--- config.mk ---
export PLATFORM = ihp-sg13g2
export DESIGN_NAME = mask_shift_driver
export DESIGN_NICKNAME = d
export VERILOG_FILES = /design/src/rtl/mask_shift_driver.sv
export SDC_FILE = /design/constraint.sdc
export NUM_CORES = 1
export LEC_CHECK = 0
export ABC_AREA = 0
export BUFFER_PORTS_ARGS = -buffer_cell sg13g2_buf_2
export CAP_MARGIN = 20
export CORE_MARGIN = 20
export CORE_UTILIZATION = 50
export DETAILED_ROUTE_END_ITERATION = 12
export PLACE_DENSITY = 0.75
export SYNTH_ARGS = -nofsm -noshare
export SYNTH_HDL_FRONTEND = slang
export SYNTH_SLANG_ARGS = --single-unit
--- constraint.sdc ---
create_clock -name Clk -period 2.7 [get_ports Clk]
set_input_delay 0.27 -clock Clk [delete_from_list [all_inputs] [get_ports Clk]]
set_output_delay 0.27 -clock Clk [all_outputs]
set_load 0.01 [all_outputs]
--- src/rtl/mask_shift_driver.sv ---
// mask_shift_driver: collects a mask as a byte stream, then shifts it MSB first
// into the EventBuilder's serial-in/parallel-out mask register.
// It keeps a shadow copy of the last fully loaded mask for readback.
module mask_shift_driver #(
  parameter int unsigned NBITS  = 64,
  parameter int unsigned NBYTES = NBITS / 8
) (
  input  logic             Clk,
  input  logic             Reset,
  input  logic [7:0]       ByteIn,
  input  logic             ByteVld,
  output logic             ByteRdy,
  input  logic             Abort,
  output logic             Load,
  output logic             Si,
  output logic             Busy,
  output logic             Done,
  output logic [NBITS-1:0] ShadowMask
);

  localparam int unsigned BYTE_CW = $clog2(NBYTES + 1);
  localparam int unsigned BIT_CW  = $clog2(NBITS);

  localparam logic [1:0] ST_COLLECT = 2'd0;
  localparam logic [1:0] ST_SHIFT   = 2'd1;
  localparam logic [1:0] ST_DONE    = 2'd2;

  logic [1:0]         state,      state_n;
  logic [BYTE_CW-1:0] byte_cnt,   byte_cnt_n;
  logic [BIT_CW-1:0]  bit_cnt,    bit_cnt_n;
  logic [NBITS-1:0]   asm_buf,    asm_buf_n;
  logic [NBITS-1:0]   shadow_q,   shadow_n;
  logic               rdy_q,      rdy_n;
  logic               load_q,     load_n;
  logic               si_q,       si_n;
  logic               busy_q,     busy_n;
  logic               done_q,     done_n;

  logic               accept_c;
  logic [NBITS-1:0]   merged_c;
  logic [NBITS-1:0]   rotated_c;

  // Handshake and the two data-path views of the assembly buffer.
  assign accept_c  = ByteVld & rdy_q;
  assign merged_c  = NBITS'({asm_buf, ByteIn});
  // During SHIFT the buffer rotates left once per bit, so after NBITS
  // rotations it holds the original mask again and can feed the shadow copy.
  assign rotated_c = {asm_buf[NBITS-2:0], asm_buf[NBITS-1]};

  // Next-state and next-output logic.
  always_comb begin
    state_n    = state;
    byte_cnt_n = byte_cnt;
    bit_cnt_n  = bit_cnt;
    asm_buf_n  = asm_buf;
    shadow_n   = shadow_q;
    rdy_n      = rdy_q;
    load_n     = load_q;
    si_n       = si_q;
    busy_n     = busy_q;
    done_n     = done_q;

    if (Abort) begin
      // Cancel wins over any handshake or shift step this edge.
      state_n    = ST_COLLECT;
      byte_cnt_n = '0;
      bit_cnt_n  = '0;
      asm_buf_n  = '0;
      rdy_n      = 1'b1;
      load_n     = 1'b0;
      si_n       = 1'b0;
      busy_n     = 1'b0;
      done_n     = 1'b0;
    end else begin
      case (state)
        ST_COLLECT: begin
          rdy_n  = 1'b1;
          load_n = 1'b0;
          si_n   = 1'b0;
          done_n = 1'b0;
          if (accept_c) begin
            asm_buf_n  = merged_c;
            byte_cnt_n = byte_cnt + BYTE_CW'(1);
            busy_n     = 1'b1;
            if (byte_cnt == BYTE_CW'(NBYTES - 1)) begin
              // Last byte: start shifting with the MSB right away.
              state_n   = ST_SHIFT;
              rdy_n     = 1'b0;
              load_n    = 1'b1;
              si_n      = merged_c[NBITS-1];
              bit_cnt_n = '0;
            end
          end
        end

        ST_SHIFT: begin
          rdy_n  = 1'b0;
          busy_n = 1'b1;
          if (bit_cnt == BIT_CW'(NBITS - 1)) begin
            state_n   = ST_DONE;
            load_n    = 1'b0;
            si_n      = 1'b0;
            done_n    = 1'b1;
            shadow_n  = rotated_c;
            asm_buf_n = rotated_c;
          end else begin
            load_n    = 1'b1;
            si_n      = asm_buf[NBITS-2];
            asm_buf_n = rotated_c;
            bit_cnt_n = bit_cnt + BIT_CW'(1);
          end
        end

        ST_DONE: begin
          state_n    = ST_COLLECT;
          byte_cnt_n = '0;
          bit_cnt_n  = '0;
          asm_buf_n  = '0;
          rdy_n      = 1'b1;
          load_n     = 1'b0;
          si_n       = 1'b0;
          busy_n     = 1'b0;
          done_n     = 1'b0;
        end

        default: begin
          state_n    = ST_COLLECT;
          byte_cnt_n = '0;
          bit_cnt_n  = '0;
          asm_buf_n  = '0;
          rdy_n      = 1'b0;
          load_n     = 1'b0;
          si_n       = 1'b0;
          busy_n     = 1'b0;
          done_n     = 1'b0;
        end
      endcase
    end
  end

  // State, counters, buffer and registered outputs.
  always_ff @(posedge Clk or posedge Reset) begin
    if (Reset) begin
      state    <= ST_COLLECT;
      byte_cnt <= '0;
      bit_cnt  <= '0;
      asm_buf  <= '0;
      shadow_q <= '0;
      rdy_q    <= 1'b0;
      load_q   <= 1'b0;
      si_q     <= 1'b0;
      busy_q   <= 1'b0;
      done_q   <= 1'b0;
    end else begin
      state    <= state_n;
      byte_cnt <= byte_cnt_n;
      bit_cnt  <= bit_cnt_n;
      asm_buf  <= asm_buf_n;
      shadow_q <= shadow_n;
      rdy_q    <= rdy_n;
      load_q   <= load_n;
      si_q     <= si_n;
      busy_q   <= busy_n;
      done_q   <= done_n;
    end
  end

  assign ByteRdy    = rdy_q;
  assign Load       = load_q;
  assign Si         = si_q;
  assign Busy       = busy_q;
  assign Done       = done_q;
  assign ShadowMask = shadow_q;

endmodule

Word level (Yosys, flattened, before mapping)
Cells that the tools add are included.
{ "classes": {"muxes": 36, "n_eq_ne": 9, "bitwise_logic": 2, "div": 0, "n_addsub": 2, "n_mul": 0, "reduce_logical": 5, "magnitude_cmp": 0, "shift": 0} }
{ "op_table": {"columns": ["op", "n"], "rows": [
  ["2-to-1 mux 64 bit", 2],
  ["case mux 64 bit (2 select lines)", 1],
  ["2-to-1 mux 6 bit", 4],
  ["2-to-1 mux 1 bit", 16],
  ["!= test 3 bit, second input constant", 4],
  ["case mux 6 bit (2 select lines)", 1],
  ["AND reduction 3 bit", 3],
  ["2-to-1 mux 2 bit", 4],
  ["2-to-1 mux 4 bit", 2],
  ["case mux 1 bit (2 select lines)", 4],
  ["case mux 4 bit (2 select lines)", 1],
  ["adder 6 x 1 -> 6 bit, second input constant", 1],
  ["equality test 6 bit, second input constant", 1],
  ["adder 4 x 1 -> 4 bit, second input constant", 1],
  ["equality test 4 x 3 -> 1 bit, second input constant", 1],
  ["case mux 2 bit (2 select lines)", 1],
  ["equality test 2 x 1 -> 1 bit, second input constant", 1],
  ["equality test 2 bit, second input constant", 1],
  ["zero test 2 bit", 1],
  ["!= test 2 bit, second input constant", 1],
  ["AND reduction 2 bit", 1],
  ["AND 1 bit", 1],
  ["NOT 1 bit", 1]
]} }
{ "word_totals": {"mem_count": 0, "romBits": 0, "ff_bits": 145, "input_bits": 12, "elab_cells": 64, "latch_bits": 0, "mem_bits_rw": 0} }

Logic depth before layout (Yosys ltp)
Gate-level depths: netlist of run 1.
{ "depth": {"word_depth": 5, "depth_mapped": 8, "mapped_depth_nobuf": 4} }

Least setup slack after synthesis of run 1
No wires, ideal clock.
{ "synth_path": {"kind": "register to register", "startpoint": "reg bit_cnt[0]", "endpoint": "reg shadow_q[17], in the netlist ShadowMask[17]", "t_required_ns": 2.582, "t_arrival_ns": 1.074, "period_less_slack_ns": 1.192, "slack_ns": 1.508, "stages_incl_launch_ff": 8, "n_path_buf": 3, "cell_sequence": "dfrbpq_1 -> and3_2 -> nand4_1 -> or2_1 -> buf_4 -> buf_16 -> buf_16 -> mux2_1"} }
{ "synth_via": {"elab_chain_cells": 2} }
{ "synth_rtl": {"columns": ["element", "line", "rtl"], "rows": [
  ["from (decl)", "30", "logic [BIT_CW-1:0] bit_cnt, bit_cnt_n;"],
  ["from (signal assigned)", "157", "bit_cnt <= bit_cnt_n;"],
  ["equality test 6 bit", "99", "if (bit_cnt == BIT_CW'(NBITS - 1)) begin"],
  ["AND reduction 3 bit (no line)", null, null],
  ["to (signal assigned)", "159", "shadow_q <= shadow_n;"],
  ["to (decl)", "32", "logic [NBITS-1:0] shadow_q, shadow_n;"]
]} }
Every way passes these cells.
A chain may end at the register's enable or synchronous reset.

Worst setup path in the final report of run 1
{ "layout_path": {"startpoint": "reg bit_cnt[0]", "endpoint": "reg shadow_q[13], in the netlist ShadowMask[13]"} }
Same word-level chain as after synthesis.

==> flow_summary.toml, run 1 <==
[floorplan]
ios = 81
start_util = 0.519
die_area_um2 = 37000
n_tap_cell = 0
coreArea_um2 = 22400
die_w_um = 192
fp-row-count = 39
die_h_um = 192

[global_routing]
grt_antenna_before_repair = 0
grt-ovfl-total = 0
grt_pass1_wl_um = 32900
track_usage = 0.0772
grt.metal2_usage = 0.198
grt_busiest_layer = "Metal2"
grt_pass1_vias = 4897
grtUsagemetal4 = 0.000853
grt_max_degree = 17
grt_util_metal3 = 0.119

[clock_network]
clk_latency_ns = 0.37
post_cts_resized = 0
cts_tree = "built"
cts_hold_buf = 0
clk_path_buf_depth = 3
cts_root_buffer = "buf_8"
path_clk_slew_ns = 0.03
htree_levels = 5
cts_sinks = 145
cts_buffers = 49
cts_setup_buffers = 0

[worst_setup_path]
timing.rr.end = "ShadowMask[13]"
reg2reg_depth = 6
cp_top_family = "simple AND/OR/NAND/NOR gates"
cp-end-kind = "register"
critPathMaxFanout = 8
critPathBufInv = 2
cp_common_cell = "buf_1"
rr_startpoint = "bit_cnt[0]"
startpoint_type = "register"
cp.arrival_ns = 1.84
crit_chain = "and3_2 -> nand4_1 -> or2_1 -> buf_1 -> buf_1 -> mux2_1"
cp.depth = 6
worst_path_max_delay_cell = "nand4_1"
critical_path_class = "register to register"
critPathMaxStageDelay_ns = 0.26
setup.reg_to_reg.worst_slack_ns = 1.11
worstPathRequired_ns = 2.94

[synthesis]
synth_cells = 582
yosys.area_share.simple = 0.0701
yosysTopAreaCell = "dfrbpq_1"
synthMuxAreaShare = 0.100
postSynthAreaPerCell_um2 = 19.9
post_synth_num_cell_types = 24
synth_comb_area_leader = "compound AO/OA/AOI/OAI gates"
netlist.area_leader.share = 0.613
synth_compound_area_frac = 0.128
synth.area.top_cells = "dfrbpq_1, mux2_1, a22oi_1"
ys_seq_elements = 145
yosysWarningCount = 1
synth_fp_nets = 594
synth_seq_area_share = 0.613
netlist_area_um2 = 11600
synthXorXnorAreaFrac = 0.00501

[routing]
post_drt_wl_per_cell_um = 27.7
drt-initial-drc-count = 250
viasPerCell = 6.26
routed_wl_um = 21000
detail-route-antenna-nets = 0
drt_pass1_iterations = 4
vias = 4735
drc = 0

[timing]
fin_crit_ns = 1.59
worst_pin_slew_ns = 0.306
rsz0062_at_grt = "false"
setup_viol = 0
min_period_over_period = 0.590
fin_setup_tns_ns = 0
fin_hold_ws_ns = 0.0747
skew_ns = 0.00680
fmaxAchievable_mhz = 628
hold_viol = 0
drv_fanout = 1
max_slew_margin = 0.878
maxSlewViolCount = 0

[finish]
syn2layout_area_growth_pct = 19.6
drive_gt1_frac = 0.176
fin_util = 0.620
final_nets = 755
num-fill-cells = 1075
num_antenna_cells = 0
instances_no_fill = 756

[worst_hold_path]
min_to = "Si"
whs_path_depth = 2
min_from = "Abort"
min_path_type = "input pin to register"

[placement]
hpwl_um = 15500
numPlacedInstances = 692
port_buffers = 80
gp_routability_congestion = 0.524

[run]
cap_violations = 0

[pwr]
power_density_nw_per_um2 = 411
p_total_w = 0.00570
power.leakage_nw = 635
vdd_drop_max_mv = 4.31

[status]
status = "finished, violations left"
violations = "fanout limit"
## layout make-up
type | instances | area [um^2] | area share
Sequential cell | 145 | 7100 | 0.512
Clock buffer | 49 | 1500 | 0.108
Multi-Input combinational cell | 320 | 3510 | 0.253
Clock inverter | 15 | 81.6 | 0.00589
Inverter | 72 | 394 | 0.0284
Timing Repair Buffer | 155 | 1270 | 0.0917
## cell families (layout without fill, tap and decap cells)
family,after synthesis,after routing
buffers and inverters,117,291
and+or+nand+nor,103,103
xor gates and xnor gates,4,4
DFF,145,145
muxes,64,64
AOI/OAI and AO/OA,149,149
## state kept, by name, indices dropped and copies added, names as in the netlist
| signal | cells |
|---|---|
| Busy | 1 |
| ByteRdy | 1 |
| Done | 1 |
| Load | 1 |
| ShadowMask | 64 |
| Si | 1 |
| asm_buf | 64 |
| bit_cnt | 6 |
| byte_cnt | 4 |
| state | 2 |
## report_power, final
group	switching, W	internal (W)	total (W)
registers	0.0000540	0.00299	0.00304
clock network	0.000743	0.00177	0.00251
logic	0.0000985	0.0000467	0.000145
total	0.000895	0.00480	0.00570
## per-stage QoR
stage	cell area [um^2]	setup slack, ns
floorplan	11600	0.960
global placement	12300	1.21
detailed placement	12300	1.11
CTS	13900	1.09
global route	13900	0.983
finish	13900	1.11
## synth_stat cells (all sizes together)
cell,count
a21o,4
o21ai,69
nand4,2
buf,45
mux2,64
a22oi,64
nand3,2
dfrbpq,145
xnor2,4
and3,1
and2,3
nand2,71
nor3,3
nor2,10
a21oi,12
or2,3
nand2b,4
and4,1
nor4,3
inv,72
## worst max path at each step
stage / end / from / slack, ns
4_1_cts: ShadowMask[12] / bit_cnt[0] / 1.09
6_report: ShadowMask[13] / bit_cnt[0] / 1.11
3_5_place_dp: ShadowMask[14] / bit_cnt[0] / 1.11
5_1_grt: ShadowMask[11] / bit_cnt[0] / 0.98
3_3_place_gp: ShadowMask[17] / bit_cnt[0] / 1.21
2_1_floorplan: Busy / Reset / 0.96
## worst reg2reg max path, stage by stage, from the launching register on
cell and delay, ns:
dfrbpq_1 0.22, and3_2 0.18, nand4_1 0.26, or2_1 0.22
buf_1 0.20, buf_1 0.22, mux2_1 0.18
## layer usage
layer | vias to the layer above | part of all wire | routed length [um]
Metal5 | - | 0.00019 | 4
Metal4 | 2 | 0.031 | 645
Metal3 | 140 | 0.43 | 9010
Metal2 | 2161 | 0.54 | 11300
Metal1 | 2432 | - | -
## cell usage in the layout (no fill, tap or decap), drive strengths merged
| master | instances |
|---|---|
| a21o | 4 |
| a21oi | 12 |
| a22oi | 64 |
| and2 | 3 |
| and3 | 1 |
| and4 | 1 |
| buf | 204 |
| dfrbpq | 145 |
| inv | 87 |
| mux2 | 64 |
| nand2 | 71 |
| nand2b | 4 |
| nand3 | 2 |
| nand4 | 2 |
| nor2 | 10 |
| nor3 | 3 |
| nor4 | 3 |
| o21ai | 69 |
| or2 | 3 |
| xnor2 | 4 |
No activity file was read; power rests on OpenSTA's default activity.
==> run 2: changes to the inputs <==
--- a/config.mk
+++ b/config.mk
@@ -5,13 +5,13 @@
 export SDC_FILE = /design/constraint.sdc
 export NUM_CORES = 1
 export LEC_CHECK = 0
-export ABC_AREA = 0
+export ABC_AREA = 1
 export BUFFER_PORTS_ARGS = -buffer_cell sg13g2_buf_2
 export CAP_MARGIN = 20
 export CORE_MARGIN = 20
 export CORE_UTILIZATION = 50
 export DETAILED_ROUTE_END_ITERATION = 12
-export PLACE_DENSITY = 0.75
+export PLACE_DENSITY = 0.73
 export SYNTH_ARGS = -nofsm -noshare
 export SYNTH_HDL_FRONTEND = slang
 export SYNTH_SLANG_ARGS = --single-unit
==> constraint.sdc (replaced) <==
create_clock -name Clk -period 1.7 [get_ports Clk]
set_input_delay 0.17 -clock Clk [delete_from_list [all_inputs] [get_ports Clk]]
set_output_delay 0.17 -clock Clk [all_outputs]
set_load 0.01 [all_outputs]
==> flow_summary.toml, run 2 <==
[status]
status = "finished, violations left"
violations = "fanout limit"

[floorplan]
die_h_um = 191
fp-row-count = 39
die_w_um = 191
n_tap_cell = 0
die_area_um2 = 36500
ios = 81
start_util = 0.514
coreArea_um2 = 22200

[timing]
hold_viol = 0
fin_setup_tns_ns = 0
min_period_over_period = 0.842
fin_crit_ns = 1.43
maxSlewViolCount = 0
max_slew_margin = 0.884
fin_hold_ws_ns = 0.0401
fmaxAchievable_mhz = 699
setup_viol = 0
worst_pin_slew_ns = 0.292
rsz0062_at_grt = "false"
drv_fanout = 1
skew_ns = 0.00851

[worst_setup_path]
cp.arrival_ns = 1.66
critPathMaxStageDelay_ns = 0.21
cp_top_family = "buffers and inverters"
cp.depth = 7
crit_path_start = "state[0]"
cp_common_cell = "buf_1"
rr_startpoint = "state[0]"
startpoint_type = "register"
worstPathRequired_ns = 1.93
critical_path_class = "register to register"
reg2reg_depth = 7
timing.rr.end = "ShadowMask[9]"
cp-end-kind = "register"
setup.reg_to_reg.worst_slack_ns = 0.27
endpoint = "ShadowMask[9]"
crit_chain = "inv_2 -> nor3_2 -> nand4_1 -> buf_1 -> buf_1 -> buf_1 -> o21ai_1"
worst_path_max_delay_cell = "dfrbpq_1"
critPathMaxFanout = 8
critPathBufInv = 4

[finish]
ff_latch_area_um2 = 7100
fin_util = 0.623
num-fill-cells = 1097
num_antenna_cells = 0
final_common_cell = "nand2_1"
drive_gt1_frac = 0.165
final_nets = 840
multi_input_area_um2 = 3320
mostFrequentLayoutCells = "nand2_1, dfrbpq_1, o21ai_1"
syn2layout_area_growth_pct = 21.2

[global_routing]
grt-ovfl-total = 0
grt_antenna_before_repair = 0
grt_pass1_wl_um = 34600
grt_max_degree = 17
grt_pass1_vias = 5238
track_usage = 0.0817

[placement]
port_buffers = 80
gp_routability_congestion = 0.521
hpwl_um = 16300

[routing]
drt_pass1_iterations = 4
routed_wl_um = 22000
drt-initial-drc-count = 286
vias = 5183
detail-route-antenna-nets = 0
post_drt_wl_per_cell_um = 26.2
drc = 0
viasPerCell = 6.16

[synthesis]
netlist_area_um2 = 11400
synth_seq_area_share = 0.622
post_synth_num_cell_types = 20
synth_fp_nets = 663
postSynthAreaPerCell_um2 = 17.5
synth_cells = 651
synth_common_cells = "nand2_1, dfrbpq_1, o21ai_1, inv_1, a22oi_1"
ys_seq_elements = 145
synthFlopType = "dfrbpq_1"
yosysWarningCount = 1
netlist.area_leader.share = 0.622
yosysTopAreaCell = "dfrbpq_1"
yosysMostFrequentCell = "nand2_1"
synth.area.top_cells = "dfrbpq_1, o21ai_1, nand2_1"

[clock_network]
path_clk_slew_ns = 0.02
cts_root_buffer = "buf_8"
clk_path_buf_depth = 3
post_cts_resized = 0
cts_tree = "built"
cts_buffers = 49
htree_levels = 5
clk_latency_ns = 0.37
cts_sinks = 145

[pwr]
p_total_w = 0.00920
power_density_nw_per_um2 = 665
vdd_drop_max_mv = 10.1
power.leakage_nw = 625

[run]
cap_violations = 0

[worst_hold_path]
min_path_type = "input pin to register"
## run 2: cell types whose count changed after synthesis, moves of 6 or more
| cell | before | now |
|---|---|---|
| buf_1 | 29 | 13 |
| buf_16 | 6 | 0 |
| buf_2 | 8 | 18 |
| buf_8 | 0 | 12 |
| inv_1 | 72 | 78 |
| mux2_1 | 64 | 0 |
| nand2_1 | 71 | 149 |
| o21ai_1 | 69 | 133 |
## run 2: worst min-delay path by stage
stage	end	depth (start not counted)	slack [ns]	start
final	asm_buf[7]	3	0.04	ByteIn[7]
after global routing	asm_buf[7]	3	0.03	ByteIn[7]
after CTS	asm_buf[1]	3	0.02	ByteIn[1]
after detailed placement	ShadowMask[40]	2	0.28	ShadowMask[40]
after global placement	ShadowMask[36]	2	0.28	ShadowMask[36]
after floorplan	Si	1	0.22	Abort
## run 2: cells by family (layout without fill, tap and decap cells)
group | Yosys count | in the layout | synth area share
flip-flops | 145 | 145 | 0.622
AND/OR/NAND/NOR | 175 | 175 | 0.117
AO/OA/AOI/OAI | 206 | 206 | 0.174
buffers and inverters | 125 | 315 | 0.0877
## run 2: metrics by stage
step           setup slack (ns)  instance area [um^2]  cells
5_1_grt                   0.103                 13800    841
6_report                  0.269                 13800    841
2_1_floorplan            0.0596                 11400    651
3_5_place_dp              0.274                 12200    776
4_1_cts                   0.249                 13800    841
3_3_place_gp              0.326                 12200    776
## run 2: report_power, final
part / internal [W] / total, W / switching, W
sequential: 0.00478 / 0.00486 / 0.0000759
clock: 0.00281 / 0.00404 / 0.00123
combinational: 0.0000892 / 0.000302 / 0.000213
## run 2: routing by layer
| layer | track usage | up-vias | routed length (um) |
|---|---|---|---|
| Metal5 | 0 | - | 0 |
| Metal3 | 0.119 | 111 | 9110 |
| Metal1 | - | 2658 | - |
| Metal2 | 0.219 | 2414 | 12400 |
| Metal4 | 0 | 0 | 570 |
## run 2: area by class of cell
type / instances / area share
clock inverters: 15 / 0.00590
flip-flops and latches: 145 / 0.513
clock buffers: 49 / 0.109
inverters: 81 / 0.0324
repair buffers: 170 / 0.100
multi-input cells: 381 / 0.240
## run 2: repair_timing
action	CTS	global route
setup endpoints to repair	0	0
endpoints found under the hold margin	1	0
hold buffers	1	0
setup buffers	0	0
## run 2: tightest hold or removal path: stages
cell and delay [ns]:
buf_2 0.05, o21ai_1 0.06, a22oi_1 0.06
==> run 3: changes to the inputs <==
--- a/config.mk
+++ b/config.mk
@@ -11,7 +11,7 @@
 export CORE_MARGIN = 20
 export CORE_UTILIZATION = 50
 export DETAILED_ROUTE_END_ITERATION = 12
-export PLACE_DENSITY = 0.73
+export PLACE_DENSITY = 0.76
 export SYNTH_ARGS = -nofsm -noshare
 export SYNTH_HDL_FRONTEND = slang
 export SYNTH_SLANG_ARGS = --single-unit
==> constraint.sdc (replaced) <==
create_clock -name Clk -period 1.3 [get_ports Clk]
set_input_delay 0.13 -clock Clk [delete_from_list [all_inputs] [get_ports Clk]]
set_output_delay 0.13 -clock Clk [all_outputs]
set_load 0.01 [all_outputs]
==> flow_summary.toml, run 3 (synthesis results as in run 2) <==
[pwr]
p_total_w = 0.0121
power_density_nw_per_um2 = 850
power.leakage_nw = 612
vdd_drop_max_mv = 21.2

[worst_setup_path]
critPathMaxFanout = 8
startpoint_type = "register"
worstPathRequired_ns = 1.53
critical_path_class = "register to register"
cp-end-kind = "register"
cp.arrival_ns = 1.43

[status]
violations = "fanout limit"
status = "finished, violations left"

[floorplan]
die_h_um = 191
start_util = 0.514
coreArea_um2 = 22200
ios = 81
n_tap_cell = 0
die_w_um = 191
fp-row-count = 39
die_area_um2 = 36500

[placement]
hpwl_um = 16700
gp_routability_congestion = 0.513
numPlacedInstances = 788
place_ws_ns = 0.0180
place_area_um2 = 12500
port_buffers = 80

[timing]
drv_fanout = 1
rsz0062_at_grt = "true"
fin_hold_ws_ns = 0.0200
worst_pin_slew_ns = 0.239
fin_crit_ns = 1.20
maxSlewViolCount = 0
fin_ws_ns = 0.0978
skew_ns = 0.00631
max_slew_margin = 0.905
hold_viol = 0
min_period_over_period = 0.925
fmaxAchievable_mhz = 832
setup_viol = 0

[routing]
vias = 5301
drc = 0
drt_pass1_iterations = 4
routed_wl_um = 22600
wl_metal3_um = 9020
detail-route-antenna-nets = 0
metal4RoutedLength_um = 796
post_drt_wl_per_cell_um = 26.2
wl_metal2_um = 12800
drt-initial-drc-count = 252
viasPerCell = 6.14

[finish]
final_common_cell = "nand2_1"
finalInstanceArea_um2 = 14200
num-fill-cells = 1055
num_antenna_cells = 0
drive_gt1_frac = 0.188
final_nets = 862
instances_no_fill = 863
mostFrequentLayoutCells = "nand2_1, dfrbpq_1, o21ai_1"
syn2layout_area_growth_pct = 24.4

[clock_network]
cts_sinks = 145
clk_path_buf_depth = 3
clk_latency_ns = 0.37
cts_root_buffer = "buf_8"
cts_buffers = 49
cts_tree = "built"
htree_levels = 5
path_clk_slew_ns = 0.03

[global_routing]
grt_pass1_vias = 5432
grt_pass1_wl_um = 35900
grt_antenna_before_repair = 0
grt-ovfl-total = 0
grt_max_degree = 17
track_usage = 0.0843

[run]
cap_violations = 0

[worst_hold_path]
min_path_type = "input pin to register"
-- run 3: cell types whose count changed in the layout (fill, tap and decap cells not counted), moves of 3 or more --
cell,change
buf_1,-6
buf_2,+13
buf_8,+6
dlygate4sd3_1,+6
buf_4,+3
-- run 3: per-layer routing --
layer / up-vias / part of all wire / GRT usage
Metal5: - / 0 / 0
Metal2: 2453 / 0.57 / 0.228
Metal4: 0 / 0.035 / 0.00234
Metal1: 2707 / - / -
Metal3: 141 / 0.40 / 0.120
-- run 3: critical path, stage by stage (launching register included) --
cell and delay, ns:
dfrbpq_1 0.21, inv_2 0.06, nor3_2 0.10, nand4_1 0.14
buf_4 0.12, buf_2 0.10, buf_2 0.10, buf_2 0.11
o21ai_1 0.12
-- run 3: final timing paths --
check,startpoint,end,slack [ns],depth (start not counted)
worst min register to register,ShadowMask[44],ShadowMask[44],0.29,2
max in group asynchronous,Reset,Busy,0.77,4
min in group asynchronous,Reset,ShadowMask[52],0.11,3
worst max-delay path,state[0],ShadowMask[15],0.1,8
worst min-delay path,ByteIn[3],asm_buf[3],0.02,3
worst max register to register,state[0],ShadowMask[15],0.1,8
-- run 3: power breakdown --
group	internal, W	switching, W
Sequential	0.00626	0.000101
Clock	0.00368	0.00161
Combinational	0.000152	0.000285
-- run 3: repair_timing --
item                                    in CTS  in global routing
hold buffers                                 7                  0
pin swaps                                    0                  1
setup buffers                                0                  4
endpoints found under the setup margin       5                 17
endpoints found under the hold margin        8                  0
resized for setup                            2                  3
-- run 3: area by class of cell --
cell class                 count  area, um^2  area share
sequential                   145        7100       0.500
clock inverter                15        81.6     0.00574
inverter                      81         452      0.0318
clock buffer                  49        1500       0.106
multi-input combinational    381        3320       0.234
timing repair buffer         192        1750       0.123
-- run 3: per-stage QoR --
step,utilization,TNS (ns)
final,0.640,0
after global routing,0.640,-0.00746
after CTS,0.638,0
after detailed placement,0.561,0
after global placement,0.561,0
after floorplan,-,0
